`src/rtl/oven_pkg.sv`:
```
// Shared oven constants, data widths, recipe slot layout and sequencer states.
package oven_pkg;

   localparam int unsigned INTERVAL = 10;
   localparam int unsigned TEMP_W   = 8;
   localparam int unsigned TIME_W   = 4;

   typedef struct packed {
      logic [TEMP_W-1:0] temp;
      logic [TIME_W-1:0] dur;
   } recipe_t;

   typedef enum logic [2:0] {
      S_IDLE,
      S_LOAD,
      S_PREHEAT,
      S_COOK,
      S_PAUSED,
      S_NEXT,
      S_DONE
   } seq_state_t;

endpackage

```
`src/rtl/oven_recipe_sequencer_if.sv`:
```
// Panel-side bus of the recipe sequencer: slot programming, run control and status.
interface oven_recipe_sequencer_if #(
   parameter int unsigned STEPS = 4
);
   import oven_pkg::*;

   localparam int unsigned AW = (STEPS > 1) ? $clog2(STEPS) : 1;

   logic              prog_we;
   logic [AW-1:0]     prog_addr;
   logic [TEMP_W-1:0] prog_temp;
   logic [TIME_W-1:0] prog_time;
   logic              go;
   logic              pause;
   logic              abort;
   logic [AW-1:0]     step_idx;
   logic              busy;
   logic              done;
   logic              err;

   modport master (
      output prog_we, prog_addr, prog_temp, prog_time, go, pause, abort,
      input  step_idx, busy, done, err
   );

   modport slave (
      input  prog_we, prog_addr, prog_temp, prog_time, go, pause, abort,
      output step_idx, busy, done, err
   );

endinterface

```
`src/rtl/oven_tick_prescaler.sv`:
```
// Divides clk down to one-cycle tick pulses, CLK_DIV enabled cycles apart.
// Count freezes while en is low, so a paused interval resumes where it stopped.
module oven_tick_prescaler #(
   parameter int unsigned CLK_DIV = 1000
) (
   input  logic clk,
   input  logic rst,
   input  logic en,
   input  logic clr,
   output logic tick
);

   localparam int unsigned CW   = (CLK_DIV > 1) ? $clog2(CLK_DIV) : 1;
   localparam logic [CW-1:0] LAST = CW'(CLK_DIV - 1);

   logic [CW-1:0] count;

   assign tick = en && (count == LAST);

   // Cycle counter: clear has priority, advances only when enabled
   always_ff @(posedge clk or posedge rst) begin
      if (rst) begin
         count <= '0;
      end else if (clr) begin
         count <= '0;
      end else if (en) begin
         count <= tick ? '0 : count + 1'b1;
      end
   end

endmodule

```
`src/rtl/oven_recipe_sequencer.sv`:
```
// Steps the oven through up to STEPS (temperature, duration) slots: preheat,
// timed cook, advance; supports pause/abort and flags unusable slots.
module oven_recipe_sequencer #(
   parameter int unsigned STEPS    = 4,
   parameter int unsigned CLK_DIV  = 1000,
   parameter int unsigned INTERVAL = oven_pkg::INTERVAL
) (
   input  logic                        clk,
   input  logic                        rst,
   oven_recipe_sequencer_if.slave      bus,
   input  logic [oven_pkg::TEMP_W-1:0] temp,
   output logic [oven_pkg::TEMP_W-1:0] set_temp,
   output logic [oven_pkg::TIME_W-1:0] set_timer,
   output logic [oven_pkg::TIME_W-1:0] timer,
   output logic                        oven_start,
   output logic                        oven_stop
);
   import oven_pkg::*;

   localparam int unsigned       AW         = (STEPS > 1) ? $clog2(STEPS) : 1;
   localparam logic [TEMP_W-1:0] BAND       = TEMP_W'(INTERVAL);
   localparam logic [AW-1:0]     FIRST_SLOT = '0;
   localparam logic [AW-1:0]     LAST_SLOT  = AW'(STEPS - 1);

   recipe_t           ram [STEPS];
   seq_state_t        state;
   seq_state_t        resume;
   logic [AW-1:0]     step_idx;
   logic [AW-1:0]     idx_inc;
   logic              busy;
   logic              done;
   logic              err;
   logic              running;
   logic              prog_open;
   logic              tick;
   logic              tick_en;
   logic              tick_clr;
   logic [TIME_W-1:0] timer_inc;
   recipe_t           cur_slot;
   recipe_t           next_slot;

   assign bus.step_idx = step_idx;
   assign bus.busy     = busy;
   assign bus.done     = done;
   assign bus.err      = err;

   assign running   = state inside {S_LOAD, S_PREHEAT, S_COOK, S_PAUSED, S_NEXT};
   assign prog_open = (state == S_IDLE) || (state == S_DONE);
   assign idx_inc   = step_idx + 1'b1;
   assign timer_inc = timer + 1'b1;
   assign cur_slot  = ram[step_idx];
   assign next_slot = ram[idx_inc];

   // Pause/abort gate the prescaler on the same edge, so a tick that coincides
   // with pause is withheld and fires again right after resume.
   assign tick_en  = (state == S_COOK) && !bus.pause && !bus.abort;
   assign tick_clr = (state == S_LOAD);

   oven_tick_prescaler #(
      .CLK_DIV (CLK_DIV)
   ) u_prescaler (
      .clk  (clk),
      .rst  (rst),
      .en   (tick_en),
      .clr  (tick_clr),
      .tick (tick)
   );

   // Recipe slots: written from the panel only while no program runs
   always_ff @(posedge clk) begin
      if (bus.prog_we && prog_open) begin
         ram[bus.prog_addr] <= '{temp: bus.prog_temp, dur: bus.prog_time};
      end
   end

   // Sequencer FSM with registered oven drives and status outputs
   always_ff @(posedge clk or posedge rst) begin
      if (rst) begin
         state      <= S_IDLE;
         resume     <= S_PREHEAT;
         step_idx   <= '0;
         set_temp   <= '0;
         set_timer  <= '0;
         timer      <= '0;
         oven_start <= 1'b0;
         oven_stop  <= 1'b1;
         busy       <= 1'b0;
         done       <= 1'b0;
         err        <= 1'b0;
      end else begin
         done <= 1'b0;
         if (running && bus.abort) begin
            state      <= S_DONE;
            busy       <= 1'b0;
            oven_start <= 1'b0;
            oven_stop  <= 1'b1;
         end else if (bus.pause && (state == S_PREHEAT || state == S_COOK)) begin
            resume     <= state;
            state      <= S_PAUSED;
            oven_start <= 1'b0;
            oven_stop  <= 1'b1;
         end else begin
            unique case (state)
               S_IDLE, S_DONE: begin
                  if (bus.go && ram[FIRST_SLOT].dur != '0) begin
                     state    <= S_LOAD;
                     step_idx <= '0;
                     err      <= 1'b0;
                     busy     <= 1'b1;
                  end else if (bus.go) begin
                     state <= S_DONE;
                  end else begin
                     state <= S_IDLE;
                  end
               end
               S_LOAD: begin
                  set_temp  <= cur_slot.temp;
                  set_timer <= cur_slot.dur;
                  timer     <= '0;
                  if (cur_slot.temp < BAND) begin
                     err   <= 1'b1;
                     busy  <= 1'b0;
                     state <= S_DONE;
                  end else begin
                     state      <= S_PREHEAT;
                     oven_start <= 1'b1;
                     oven_stop  <= 1'b0;
                  end
               end
               S_PREHEAT: begin
                  if (temp >= set_temp - BAND) begin
                     state <= S_COOK;
                  end
               end
               S_COOK: begin
                  if (tick) begin
                     timer <= timer_inc;
                     if (timer_inc == set_timer) begin
                        state      <= S_NEXT;
                        oven_start <= 1'b0;
                        oven_stop  <= 1'b1;
                     end
                  end
               end
               S_PAUSED: begin
                  if (!bus.pause) begin
                     state      <= resume;
                     oven_start <= 1'b1;
                     oven_stop  <= 1'b0;
                  end
               end
               S_NEXT: begin
                  if (step_idx == LAST_SLOT || next_slot.dur == '0) begin
                     state <= S_DONE;
                     busy  <= 1'b0;
                     done  <= 1'b1;
                  end else begin
                     step_idx <= idx_inc;
                     state    <= S_LOAD;
                  end
               end
               default: state <= S_IDLE;
            endcase
         end
      end
   end

endmodule

```
`src/flat_wrapper.sv`:
```
// flat-port wrapper written by rule: the top's interface ports become plain ports
module oven_recipe_sequencer_flat import oven_pkg::*;
#(
   parameter int unsigned STEPS    = 4,
   parameter int unsigned CLK_DIV  = 1000,
   parameter int unsigned INTERVAL = oven_pkg::INTERVAL
)
  (clk, rst, temp, set_temp, set_timer, timer, oven_start, oven_stop, bus_prog_we, bus_prog_addr, bus_prog_temp, bus_prog_time, bus_go, bus_pause, bus_abort, bus_step_idx, bus_busy, bus_done, bus_err);
  oven_recipe_sequencer_if #(.STEPS(STEPS)) bus_i ();
  input  logic clk;
  input  logic rst;
  input  logic [oven_pkg::TEMP_W-1:0] temp;
  output logic [oven_pkg::TEMP_W-1:0] set_temp;
  output logic [oven_pkg::TIME_W-1:0] set_timer;
  output logic [oven_pkg::TIME_W-1:0] timer;
  output logic oven_start;
  output logic oven_stop;
  input wire logic [$bits(bus_i.prog_we)-1:0] bus_prog_we;
  input wire logic [$bits(bus_i.prog_addr)-1:0] bus_prog_addr;
  input wire logic [$bits(bus_i.prog_temp)-1:0] bus_prog_temp;
  input wire logic [$bits(bus_i.prog_time)-1:0] bus_prog_time;
  input wire logic [$bits(bus_i.go)-1:0] bus_go;
  input wire logic [$bits(bus_i.pause)-1:0] bus_pause;
  input wire logic [$bits(bus_i.abort)-1:0] bus_abort;
  output wire logic [$bits(bus_i.step_idx)-1:0] bus_step_idx;
  output wire logic [$bits(bus_i.busy)-1:0] bus_busy;
  output wire logic [$bits(bus_i.done)-1:0] bus_done;
  output wire logic [$bits(bus_i.err)-1:0] bus_err;
  assign bus_i.prog_we = bus_prog_we;
  assign bus_i.prog_addr = bus_prog_addr;
  assign bus_i.prog_temp = bus_prog_temp;
  assign bus_i.prog_time = bus_prog_time;
  assign bus_i.go = bus_go;
  assign bus_i.pause = bus_pause;
  assign bus_i.abort = bus_abort;
  assign bus_step_idx = bus_i.step_idx;
  assign bus_busy = bus_i.busy;
  assign bus_done = bus_i.done;
  assign bus_err = bus_i.err;
  oven_recipe_sequencer #(.STEPS(STEPS), .CLK_DIV(CLK_DIV), .INTERVAL(INTERVAL)) u_core (.clk(clk), .rst(rst), .bus(bus_i), .temp(temp), .set_temp(set_temp), .set_timer(set_timer), .timer(timer), .oven_start(oven_start), .oven_stop(oven_stop));
endmodule
```
`config.mk`:
```
export PLATFORM = ihp-sg13g2
export DESIGN_NAME = oven_recipe_sequencer_flat
export DESIGN_NICKNAME = d
export VERILOG_FILES = /design/src/rtl/oven_pkg.sv /design/src/rtl/oven_recipe_sequencer_if.sv /design/src/rtl/oven_tick_prescaler.sv /design/src/rtl/oven_recipe_sequencer.sv /design/src/flat_wrapper.sv
export SDC_FILE = /design/constraint.sdc
export NUM_CORES = 1
export LEC_CHECK = 0
export BUFFER_PORTS_ARGS = -buffer_cell sg13g2_buf_2
export CAP_MARGIN = 10
export CORE_AREA = 17 17 170 173
export DETAILED_ROUTE_END_ITERATION = 12
export DIE_AREA = 0 0 187 190
export PLACE_DENSITY = 0.67
export SETUP_SLACK_MARGIN = 0.3
export SLEW_MARGIN = 20
export SYNTH_ARGS = -nofsm -noshare
export SYNTH_HDL_FRONTEND = slang
export SYNTH_SLANG_ARGS = --single-unit
```
`constraint.sdc`:
```
create_clock -name clk -period 1.9 [get_ports clk]
set_clock_uncertainty 0.1 [all_clocks]
set_input_delay 0 -clock clk [delete_from_list [all_inputs] [get_ports clk]]
set_output_delay 0 -clock clk [all_outputs]
set_load 0.01 [all_outputs]
```
# ---- Word level (Yosys, flattened, before mapping)
# Memory sizes are Yosys's and may differ from the RTL's.
# Index checks and enable logic that the tools add are counted.
dict set report classes {
  n_addsub 4
  n_lt_le_gt_ge 2
  eq_ne 22
  muxes 48
  bitwise_logic 2
  reduce_logical 31
}
# operator n
set ops {}
lappend ops {{$mux W10} 3}
lappend ops {{$mux W3} 10}
lappend ops {{$mux W1} 25}
lappend ops {{$reduce_and A5 Y1} 4}
lappend ops {{$pmux W3 S6} 1}
lappend ops {{$ne A4 B4 Y1 const B} 4}
lappend ops {{$add A10 B1 Y10 const B} 1}
lappend ops {{$eq A10 B10 Y1 const B} 1}
lappend ops {{$reduce_bool A5 Y1} 2}
lappend ops {{$eq A3 B3 Y1 const B} 3}
lappend ops {{$pmux W1 S3} 3}
lappend ops {{$ge A8 B8 Y1} 1}
lappend ops {{$lt A8 B4 Y1 const B} 1}
lappend ops {{$pmux W4 S2} 1}
lappend ops {{$reduce_and A4 Y1} 2}
lappend ops {{$reduce_bool A2 Y1} 4}
lappend ops {{$reduce_bool A4 Y1} 2}
lappend ops {{$sub A8 B4 Y8 const B} 1}
lappend ops {{$logic_and A1 B1 Y1} 7}
lappend ops {{$eq A3 B2 Y1 const B} 2}
lappend ops {{$ne A2 B2 Y1 const B} 3}
lappend ops {{$ne A3 B3 Y1 const B} 2}
lappend ops {{$add A4 B1 Y4 const B} 1}
lappend ops {{$eq A4 B4 Y1} 1}
lappend ops {{18 further kinds} 24}
dict set report word_totals {
  reg_bits 39
  ram_bits 48
  out_inout_bits 23
  memories 1
}
# name words word_bits read_ports rd_ports_with_merged_regs wr line_no
set memory_table {}
lappend memory_table {u_core.ram 4 12 3 0 1 oven_recipe_sequencer.sv:25} ;# recipe_t ram [STEPS];

# ---- Longest topological paths before layout
# Gate-level depths: netlist of run 1.
dict set report depth {
  depth_word 8
  mapped_depth 10
  depth_no_buf 7
}

# ---- Hierarchy
# Synthesis of run 1 repeated with hierarchy kept, for this count alone.
dict set report unflattened {
  hier_cells 427
  area_unflattened_um2 8438.3
}
# mod instances cells_each area_per_inst_um2 seq_area_each_um2
set by_module_without_submodules {}
lappend by_module_without_submodules {oven_recipe_sequencer 1 372 7509.3 3772.1}
lappend by_module_without_submodules {oven_tick_prescaler 1 55 929.0 489.9}

# ---- Worst setup path before layout of run 1
# Ideal clock, no wire load.
dict set report synth_timing {
  path_type {register to register}
  start {register u_core.step_idx[1] (netlist: u_core.bus.step_idx[1])}
  end {register u_core.oven_start}
  setup_time_ns 0.117
  arrival_time_ns 1.247
  setup_slack_ns 0.437
  path_stages_with_launch 10
  path_buffers 3
  path_cell_list {dfrbpq_1 -> buf_4 -> buf_4 -> mux4_1 -> nor4_1 -> and2_1 -> buf_2 -> a21oi_1 -> o21ai_1 -> a21o_1}
}
dict set report synth_via {
  elab_chain_len 4
}
# element line_no
set synth_rtl {}
lappend synth_rtl {{start: declaration} oven_recipe_sequencer.sv:28} ;# logic [AW-1:0] step_idx;
lappend synth_rtl {{start signal: assignment} oven_recipe_sequencer.sv:158} ;# step_idx <= idx_inc;
lappend synth_rtl {{$mem_v2 Z4 W12} --}
lappend synth_rtl {{$lt A8 B4 Y1} oven_recipe_sequencer.sv:120} ;# if (cur_slot.temp < BAND) begin
lappend synth_rtl {{$ne A4 B4 Y1 (no line)} --}
lappend synth_rtl {{$reduce_and A5 Y1 (no line)} --}
lappend synth_rtl {{end signal: assignment} oven_recipe_sequencer.sv:126} ;# oven_start <= 1'b1;
lappend synth_rtl {{end signal: assignment} oven_recipe_sequencer.sv:140} ;# oven_start <= 1'b0;
lappend synth_rtl {{end signal: assignment} oven_recipe_sequencer.sv:148} ;# oven_start <= 1'b1;
lappend synth_rtl {{end: declaration} oven_recipe_sequencer.sv:15} ;# output logic oven_start,
# No other way between the ends.
# A chain may end at the register's enable or synchronous reset.

# ---- Final worst setup path of run 1
dict set report layout_timing {
  start {register u_core.set_temp[2] in the netlist's numbering}
  end {register u_core.state[0]}
}
dict set report layout_via {
  elab_chain_len 4
}
# element line_no
set layout_rtl {}
lappend layout_rtl {{start: declaration} oven_recipe_sequencer.sv:12} ;# output logic [oven_pkg::TEMP_W-1:0] set_temp,
lappend layout_rtl {{start signal: assignment} oven_recipe_sequencer.sv:117} ;# set_temp <= cur_slot.temp;
lappend layout_rtl {{$sub A8 B4 Y8} oven_recipe_sequencer.sv:131} ;# if (temp >= set_temp - BAND) begin
lappend layout_rtl {{$ge A8 B8 Y1} oven_recipe_sequencer.sv:131}
lappend layout_rtl {{$ne A4 B3 Y1 (no line)} --}
lappend layout_rtl {{$reduce_and A4 Y1 (no line)} --}
lappend layout_rtl {{end signal: assignment} oven_recipe_sequencer.sv:147} ;# state <= resume;
lappend layout_rtl {{end: declaration} oven_recipe_sequencer.sv:26} ;# seq_state_t state;
# No other way between the ends.

==> run metrics, run 1 <==
leakage power=847 nW; hold path startpoint=bus_abort; predominant post-synthesis flop cell=dfrbpq_1; Metal4 Wirelength=460 µm; Seq/Total Area, Yosys=48.6%; Max Cap Viol=0; port bufs=50; H-tree Lvls=4; Worst R2R End=u_core.state[0]; slowest CP cell=dfrbpq_2; area occupied by multi-input gates=roughly 4000 µm²; CTS Root Cell=buf_8; violated checks=fanout limit; largest net degree at the start of global routing=17; Slew @ Worst Pin=326 ps; vias in the first global route=3869; RD Place Congestion=just under 0.5; Initial Util=38.0%; Die Ht=190 µm; CP Max Fanout=8; CTS tree=done; worst r2r src=u_core.set_temp[2]; Top delay family on crit path=compound AO/OA/AOI/OAI gates; period utilization=between 70 and 80%; WP data required=1970 ps; syn avg cell area=~19 µm²; final count of pins violating max slew=0; Well Taps=0; io pins=51; number of buffers created by CTS=17; WL final=16000 µm; WP depth=10; die width=187 µm; commonest non-fill, non-tap cells in the layout=84 x dfrbpq_1, 60 x mux2_1, 57 x buf_2; commonest non-fill, non-tap cell in the layout=dfrbpq_1; share of post-route cells with drive strength above 1=around 16%; worst hold margin=12.7 ps; endpoint class of the critical path=flip-flop; DR vias=about 3.8k; Worst Reg-to-Reg Cells=10; mux cell area share after synthesis=between 10% and 20%; synth unique cells=37; DR DRC count=0; drt first pass iters=4; Worst R2R Setup Slack=390 ps; maximum buffer depth of the clock tree=2; initial antenna violation count=0; Clock Latency Late Sink=roughly 300 ps; xor/xnor share of the synthesized area=2.15%; Final min period=roughly 1500 ps; Max VDD drop=15.9 mV; total gr overflow=0; antenna diode count=0; final-report hold violation count=0; Slew HR=87.0%; RSZ-0062 raised after global routing=yes; Synth Warn #=1; Storage cell area=4270 µm²; fin util=a little under half; Most common cell on crit path=o21ai_1; DRT antenna net count=0; hold endpoint=u_core.state[1]; Tot Pwr=between 7 and 8 mW; Vias/cell=6.03; Global Route Usage Sum=6.23%; largest family of logic cells by synthesized area=multiplexers; Simple-Gate Fraction of Synth Area=15.6%; Mapped Cells=462; routed wl Metal3=7180 µm; CP Cell Sequence=o21ai_1 -> buf_4 -> buf_1 -> a21oi_1 -> nor4_2 -> o21ai_1 -> a221oi_1 -> o21ai_1 -> buf_1 -> o21ai_1; Worst-path clk slew=30 ps; Critical Path Max Stage Delay=180 ps; Finish-stage setup viols=0; Fin Setup TNS=0 ps; Buf/Inv on CP=3; area of the mapped netlist=8760 µm²; CP Launch Type=flip-flop; # fillers=1307; Routed WL per cell=25.6 µm; status=finished with violations; first-pass GRT wire length=25400 µm; Seq cells post-synth=87; clock sink count=87; Compound-Gate Fraction of Synth Area=10.0%; HP Class=in2reg; total die area=35500 µm²; post-DP HPWL=12000 µm; initial DRC count=201; max-fanout violation count=1; Max Freq=0.663 GHz; area of the core=23100 µm²; cell row count=40; PD cells=737 nW/µm²; Area growth syn-to-layout=22.9%; wl on Metal2=8360 µm; WHS Path Cells=4; CP arrival=1580 ps; Final nets=646; Critical Setup Path Class=reg2reg
## routing by layer
| metal | global-route usage (%) | part of all wire (%) | up-vias |
|---|---|---|---|
| Metal1 | - | - | 1994 |
| Metal3 | 10.1 | 45 | 85 |
| Metal4 | 0 | 2.9 | 4 |
| Metal5 | 0 | 0.069 | - |
| Metal2 | 15.3 | 52 | 1687 |
## per-stage QoR
step                      cells  worst slack, ps  cell area (µm²)
after floorplan             509              437             9100
after global placement      558              224             9400
after detailed placement    558              170             9400
after CTS                   608              283            10600
after global routing        625              265            10800
final                       625              392            10800
## state kept, by name, indices dropped and copies added (netlist names), 2 cells and up
signal / cells
u_core.timer: 4
u_core.resume: 3
u_core.u_prescaler.count: 10
u_core.ram: 48
u_core.set_temp: 8
u_core.state: 3
u_core.bus.step_idx: 2
u_core.set_timer: 4
## power breakdown
part	switching (mW)	internal (mW)
Sequential	0.374	3.48
Clock	0.597	1.27
Combinational	1.04	1.17
Total	2.01	5.92
## how the worst max path moves through the flow
stage	endpoint	start	slack [ps]
after global routing	u_core.state[0]	u_core.u_prescaler.count[5]	270
after CTS	u_core.state[1]	u_core.bus.step_idx[1]	280
final	u_core.state[0]	u_core.set_temp[2]	390
after global placement	u_core.oven_stop	u_core.bus.step_idx[1]	220
after floorplan	u_core.oven_start	u_core.bus.step_idx[1]	440
after detailed placement	u_core.state[1]	u_core.bus.step_idx[1]	170
## cells by family (layout without fill, tap and decap cells)
logic type | Yosys count | count (layout)
AO/OA/AOI/OAI | 88 | 88
AND/OR/NAND/NOR | 146 | 146
multiplexers | 72 | 72
buffers and inverters | 55 | 171
other | 1 | 48
XOR/XNOR | 13 | 13
flip-flops | 87 | 87
## cell type report
type | count | area share [%]
clock inverters | 9 | 0.455
tie cells | 48 | 3.24
flip-flops and latches | 87 | 39.6
repair buffers | 122 | 11.4
clock buffers | 17 | 6.96
inverters | 23 | 1.21
multi-input cells | 319 | 37.1
## worst register-to-register path, stage delays in order, from the launching register on
cell and delay [ps]:
dfrbpq_2 180, o21ai_1 120, buf_4 150, buf_1 70, a21oi_1 70, nor4_2 100
o21ai_1 110, a221oi_1 150, o21ai_1 150, buf_1 110, o21ai_1 70
## cell usage after synthesis, types with 5 or more instances
cell type / instances / area [µm²]
a221oi_1: 7 / 102
a22oi_1: 9 / 97.6
xor2_1: 6 / 87.1
nor2_1: 33 / 240
and2_1: 6 / 54.4
buf_4: 6 / 87.1
inv_1: 20 / 109
nand2b_1: 14 / 127
nor4_1: 7 / 76.2
buf_8: 5 / 118
nor2b_1: 7 / 63.5
and3_1: 6 / 76.2
nand3_1: 14 / 127
a21o_1: 6 / 76.2
mux4_1: 12 / 457
dfrbpq_1: 87 / 4260
or2_1: 5 / 45.4
buf_1: 6 / 43.5
o21ai_1: 43 / 390
nor3_1: 7 / 63.5
nand2_1: 28 / 203
buf_2: 15 / 136
xnor2_1: 7 / 102
a21oi_1: 22 / 200
mux2_1: 60 / 1090
## what timing repair did
action | 4_1_cts | 5_1_grt
setup endpoints to repair | 25 | 46
setup buffers | 4 | 17
gates resized for setup | 4 | 18
hold endpoints to repair | 61 | 0
hold buffers | 20 | 0
pin swaps | 4 | 14
No activity file was read; power rests on OpenSTA's default activity.
==> inputs of run 2 (changes only) <==
- clock period: 1.9 -> 1.45 ns (I/O delays scaled with it)
==> run metrics, run 2 (same netlist as run 1, synthesis figures left out) <==
Most common cell on crit path=o21ai_1; Worst R2R Setup Slack=-40 ps; Vias/cell=5.85; slowest CP cell=mux2_1; post-placement cell area=9820 µm²; final-report hold violation count=0; Well Taps=0; clock sink count=87; Clock Latency Late Sink=around 300 ps; WL final=17000 µm; CTS tree=done; io pins=51; total gr overflow=0; endpoint class of the critical path=flip-flop; Die Ht=between 150 and 200 µm; largest register by flop count=u_core.ram; Seq pwr share=a little under half; drt first pass iters=4; antenna diode count=0; max reg flops=48; routed wl Metal3=7300 µm; leakage power=797 nW; post-DP HPWL=12600 µm; largest net degree at the start of global routing=17; period utilization=102%; DRT antenna net count=0; area occupied by multi-input gates=about 4100 µm²; CP Launch Type=flip-flop; maximum buffer depth of the clock tree=2; CTS Root Cell=buf_8; commonest non-fill, non-tap cells in the layout=75 x dfrbpq_1, 72 x buf_1, 68 x buf_2; final count of pins violating max slew=0; share of post-route cells with drive strength above 1=24.5%; status=finished with violations; CP arrival=1560 ps; port bufs=50; Critical Setup Path Class=reg2reg; PD cells=938 nW/µm²; vias in the first global route=~4.1k; Finish-stage setup viols=2; CP Max Fanout=8; DR vias=about 4k; worst hold margin=about 50 ps; Critical Path Max Stage Delay=220 ps; P_int=between 8 and 9 mW; Final min period=1490 ps; HP Class=in2reg; violated checks=fanout limit, setup timing; Clk network pwr share=roughly 23%; largest registers=u_core.ram (48), u_core.u_prescaler.count (10), u_core.set_temp (8); WP data required=1530 ps; Inst Count DP=602; cell row count=40; commonest non-fill, non-tap cell in the layout=dfrbpq_1; Initial Util=38.0%; sw power=2.81 mW; RD Place Congestion=0.482; Storage cell area=4280 µm²; initial antenna violation count=0; RSZ-0062 raised after global routing=yes; CP Cell Sequence=o21ai_1 -> buf_2 -> nand3b_1 -> xor2_1 -> o21ai_1 -> a221oi_1 -> o21ai_1 -> mux2_1; final worst setup slack=-35.7 ps; design area=about 12000 µm²; number of buffers created by CTS=17; wl on Metal2=9320 µm; Fin Setup TNS=-64.8 ps; die width=between 150 and 200 µm; DR DRC count=0; first-pass GRT wire length=26600 µm; Slew @ Worst Pin=~250 ps; max-fanout violation count=1; Area growth syn-to-layout=33.7%; Comb pwr share=31.0%; total die area=approximately 36000 µm²; Max Cap Viol=0; Metal4 Wirelength=407 µm; Max VDD drop=about 12 mV; Final nets=between 700 and 800; Global Route Usage Sum=under 10%; Post-Layout Cell Count=roughly 690; H-tree Lvls=4; Sw Share=25.6%; Slew HR=90.2%; Worst-path clk slew=30 ps; initial DRC count=approximately 280; Max Freq=~0.67 GHz; # fillers=around 1.3k; area of the core=23100 µm²; Tot Pwr=11.0 mW; Routed WL per cell=24.8 µm
[run 2: critical path, delay by kind of cell (launching register included)]
kind / cells / cell delay (ps)
mux: 1 / 220
flops: 1 / 200
simple gates: 1 / 120
buf+inv: 1 / 150
compound gates: 4 / 450
xor+xnor: 1 / 130
[run 2: timing repair]
action | CTS | global route
pin swaps | 18 | 27
setup buffers | 16 | 16
endpoints found under the setup margin | 81 | 84
hold buffers | 21 | 0
resized for setup | 57 | 28
hold endpoints to repair | 61 | 0
[run 2: final timing paths]
check	from	endpoint	cells past startpoint
setup / recovery	u_core.set_temp[1]	u_core.state[1]	8
hold / removal	bus_abort	u_core.state[1]	4
setup reg to reg	u_core.set_temp[1]	u_core.state[1]	8
hold reg to reg	u_core.resume[1]	u_core.resume[1]	1
max in group asynchronous	rst	u_core.bus.step_idx[0]	5
min in group asynchronous	rst	u_core.u_prescaler.count[7]	3
[run 2: area by class of cell]
class,count,area share (%)
Sequential cell,87,36.6
Multi-Input combinational cell,319,35.3
Timing Repair Buffer,178,16.7
Clock buffer,23,6.77
Tie cell,48,2.97
Inverter,23,1.22
Clock inverter,9,0.418
[run 2: power groups by stage]
stage	registers, mW	logic [mW]	clock network, mW
6_report	5.08	3.41	2.49
5_1_grt	5.17	3.71	2.63
4_1_cts	5.08	3.18	2.53
3_5_place_dp	5.07	2.90	0
3_3_place_gp	5.05	2.83	0
2_1_floorplan	4.91	2.26	0
[run 2: metrics by stage]
| stage | worst slack [ps] | utilization [%] |
|---|---|---|
| 3_5_place_dp | -56.5 | 42.5 |
| 4_1_cts | -6.73 | 49.5 |
| 6_report | -35.7 | 50.7 |
| 2_1_floorplan | 62.5 | - |
| 3_3_place_gp | 17.1 | 42.5 |
| 5_1_grt | -119 | 50.7 |
[run 2: per-layer routing]
metal	vias up	track usage [%]	share of wire (%)
Metal3	81	10.4	43
Metal5	-	0	0
Metal4	0	0	2.4
Metal2	1826	16.0	55
Metal1	2109	-	-
==> inputs of run 3 (changes only) <==
- PLACE_DENSITY: 0.67 -> not set
- PLACE_DENSITY_LB_ADDON: not set -> 0.15
==> run metrics, run 3 (same netlist as run 1, synthesis figures left out) <==
Clock Latency Late Sink=300 ps; io pins=a little over 50; initial antenna violation count=0; max-fanout violation count=1; slowest CP cell=dfrbpq_2; Worst-path clk slew=30 ps; Finish-stage setup viols=1; Clk network pwr share=22.0%; Max Freq=around 0.69 GHz; largest registers=u_core.ram (48), u_core.u_prescaler.count (10), u_core.set_temp (8); max reg flops=48; largest register by flop count=u_core.ram; design area=between 10000 and 15000 µm²; HP Class=in2reg; status=finished with violations; # fillers=1316; CTS tree=done; DRT antenna net count=0; WP depth=8; Storage cell area=about 4300 µm²; cell row count=40; Most common cell on crit path=buf_8; port bufs=50; number of buffers created by CTS=17; Seq pwr share=45.8%; Max VDD drop=27.4 mV; endpoint class of the critical path=flip-flop; WL final=17200 µm; sw power=2.81 mW; antenna diode count=0; DR vias=3971; Routed WL per cell=24.5 µm; share of post-route cells with drive strength above 1=23.7%; Post-Layout Cell Count=701; worst r2r src=u_core.bus.step_idx[1]; final-report hold violation count=0; Area growth syn-to-layout=36.6%; largest net degree at the start of global routing=17; violated checks=fanout limit, setup timing; RSZ-0062 raised after global routing=yes; H-tree Lvls=4; post-placement cell area=9940 µm²; Well Taps=0; leakage power=778 nW; Max Cap Viol=0; Comb pwr share=32.2%; die width=approximately 190 µm; period utilization=101%; area occupied by multi-input gates=4130 µm²; worst hold margin=47.1 ps; DR DRC count=0; vias in the first global route=4226; Vias/cell=5.66; Critical Path Max Stage Delay=240 ps; Final nets=722; post-DP HPWL=12900 µm; final worst setup slack=-9.53 ps; Inst Count DP=between 600 and 700; Buf/Inv on CP=2; CP Max Fanout=5; Sw Share=25.4%; CP Cell Sequence=buf_8 -> mux4_1 -> o21ai_1 -> and2_2 -> buf_8 -> a221oi_1 -> nand2_1 -> mux2_1; crit path to=u_core.state[2]; RD Place Congestion=0.500; Final min period=1460 ps; CP Launch Type=flip-flop; drt first pass iters=4; final count of pins violating max slew=0; maximum buffer depth of the clock tree=2; Worst Reg-to-Reg Cells=8; Slew @ Worst Pin=227 ps; Critical Setup Path Class=reg2reg; Worst R2R Setup Slack=-10 ps; Tot Pwr=11.1 mW; clock sink count=87; total die area=between 30000 and 40000 µm²; commonest non-fill, non-tap cells in the layout=85 x buf_1, 80 x dfrbpq_1, 68 x buf_2; CP arrival=1540 ps; CTS Root Cell=buf_8; commonest non-fill, non-tap cell in the layout=buf_1; worst setup path start=u_core.bus.step_idx[1]; Initial Util=38.0%; WP data required=1530 ps; Die Ht=190 µm; P_int=8.26 mW; PD cells=a little over 900 nW/µm²; Slew HR=90.9%; Global Route Usage Sum=6.57%; initial DRC count=166; area of the core=23100 µm²; Worst R2R End=u_core.state[2]; total gr overflow=0; fin util=a little over 50%; Top delay family on crit path=multiplexers; first-pass GRT wire length=26900 µm
==> run 3: repair_timing <==
action / in CTS / in global routing
setup buffers: 30 / 12
hold endpoints to repair: 60 / 0
hold buffers: 19 / 0
gates resized for setup: 62 / 26
setup endpoints to repair: 83 / 84
pin swaps: 28 / 26
==> run 3: layout make-up <==
cell class	count	area share (%)
sequential	87	35.7
clock buffer	17	6.26
inverter	23	1.33
multi-input combinational	319	34.5
timing repair buffer	198	18.9
clock inverter	9	0.409
tie	48	2.91
==> run 3: stage by stage <==
| step | setup slack, ps | setup TNS [ps] |
|---|---|---|
| floorplan | 62.5 | 0 |
| global placement | -16.6 | -32.5 |
| detailed placement | -41.4 | -78.0 |
| CTS | 5.27 | 0 |
| global route | -127 | -454 |
| finish | -9.53 | -9.53 |
==> run 3: how the worst min path moves through the flow <==
stage | slack (ps) | depth (start not counted) | end | from
after global placement | 120 | 2 | u_core.ram[1][4] | bus_prog_temp[0]
after floorplan | 30 | 1 | u_core.ram[0][10] | bus_prog_temp[6]
after CTS | 10 | 4 | u_core.state[1] | bus_abort
after detailed placement | 120 | 2 | u_core.ram[2][10] | bus_prog_temp[6]
final | 50 | 4 | u_core.state[1] | bus_abort
after global routing | 60 | 4 | u_core.state[1] | bus_abort
==> run 3: power by group through the flow <==
stage / Clock, mW / Sequential [mW] / Combinational (mW)
floorplan: 0 / 4.91 / 2.26
global placement: 0 / 5.07 / 2.97
detailed placement: 0 / 5.08 / 2.99
CTS: 2.49 / 5.07 / 3.46
global route: 2.58 / 5.17 / 3.91
finish: 2.44 / 5.06 / 3.56
==> run 3: metal layers <==
metal,vias up,routed length (µm),global-route usage (%),part of all wire [%]
Metal3,45,7540,10.9,44
Metal1,2152,-,-,-
Metal2,1774,9340,15.8,54
Metal4,0,281,0,1.6
Metal5,-,0,0,0
==> run 3: worst min-delay path: stages <==
cell and delay (ps):
buf_2 90, o21ai_1 130, a21oi_1 80, mux2_1 110
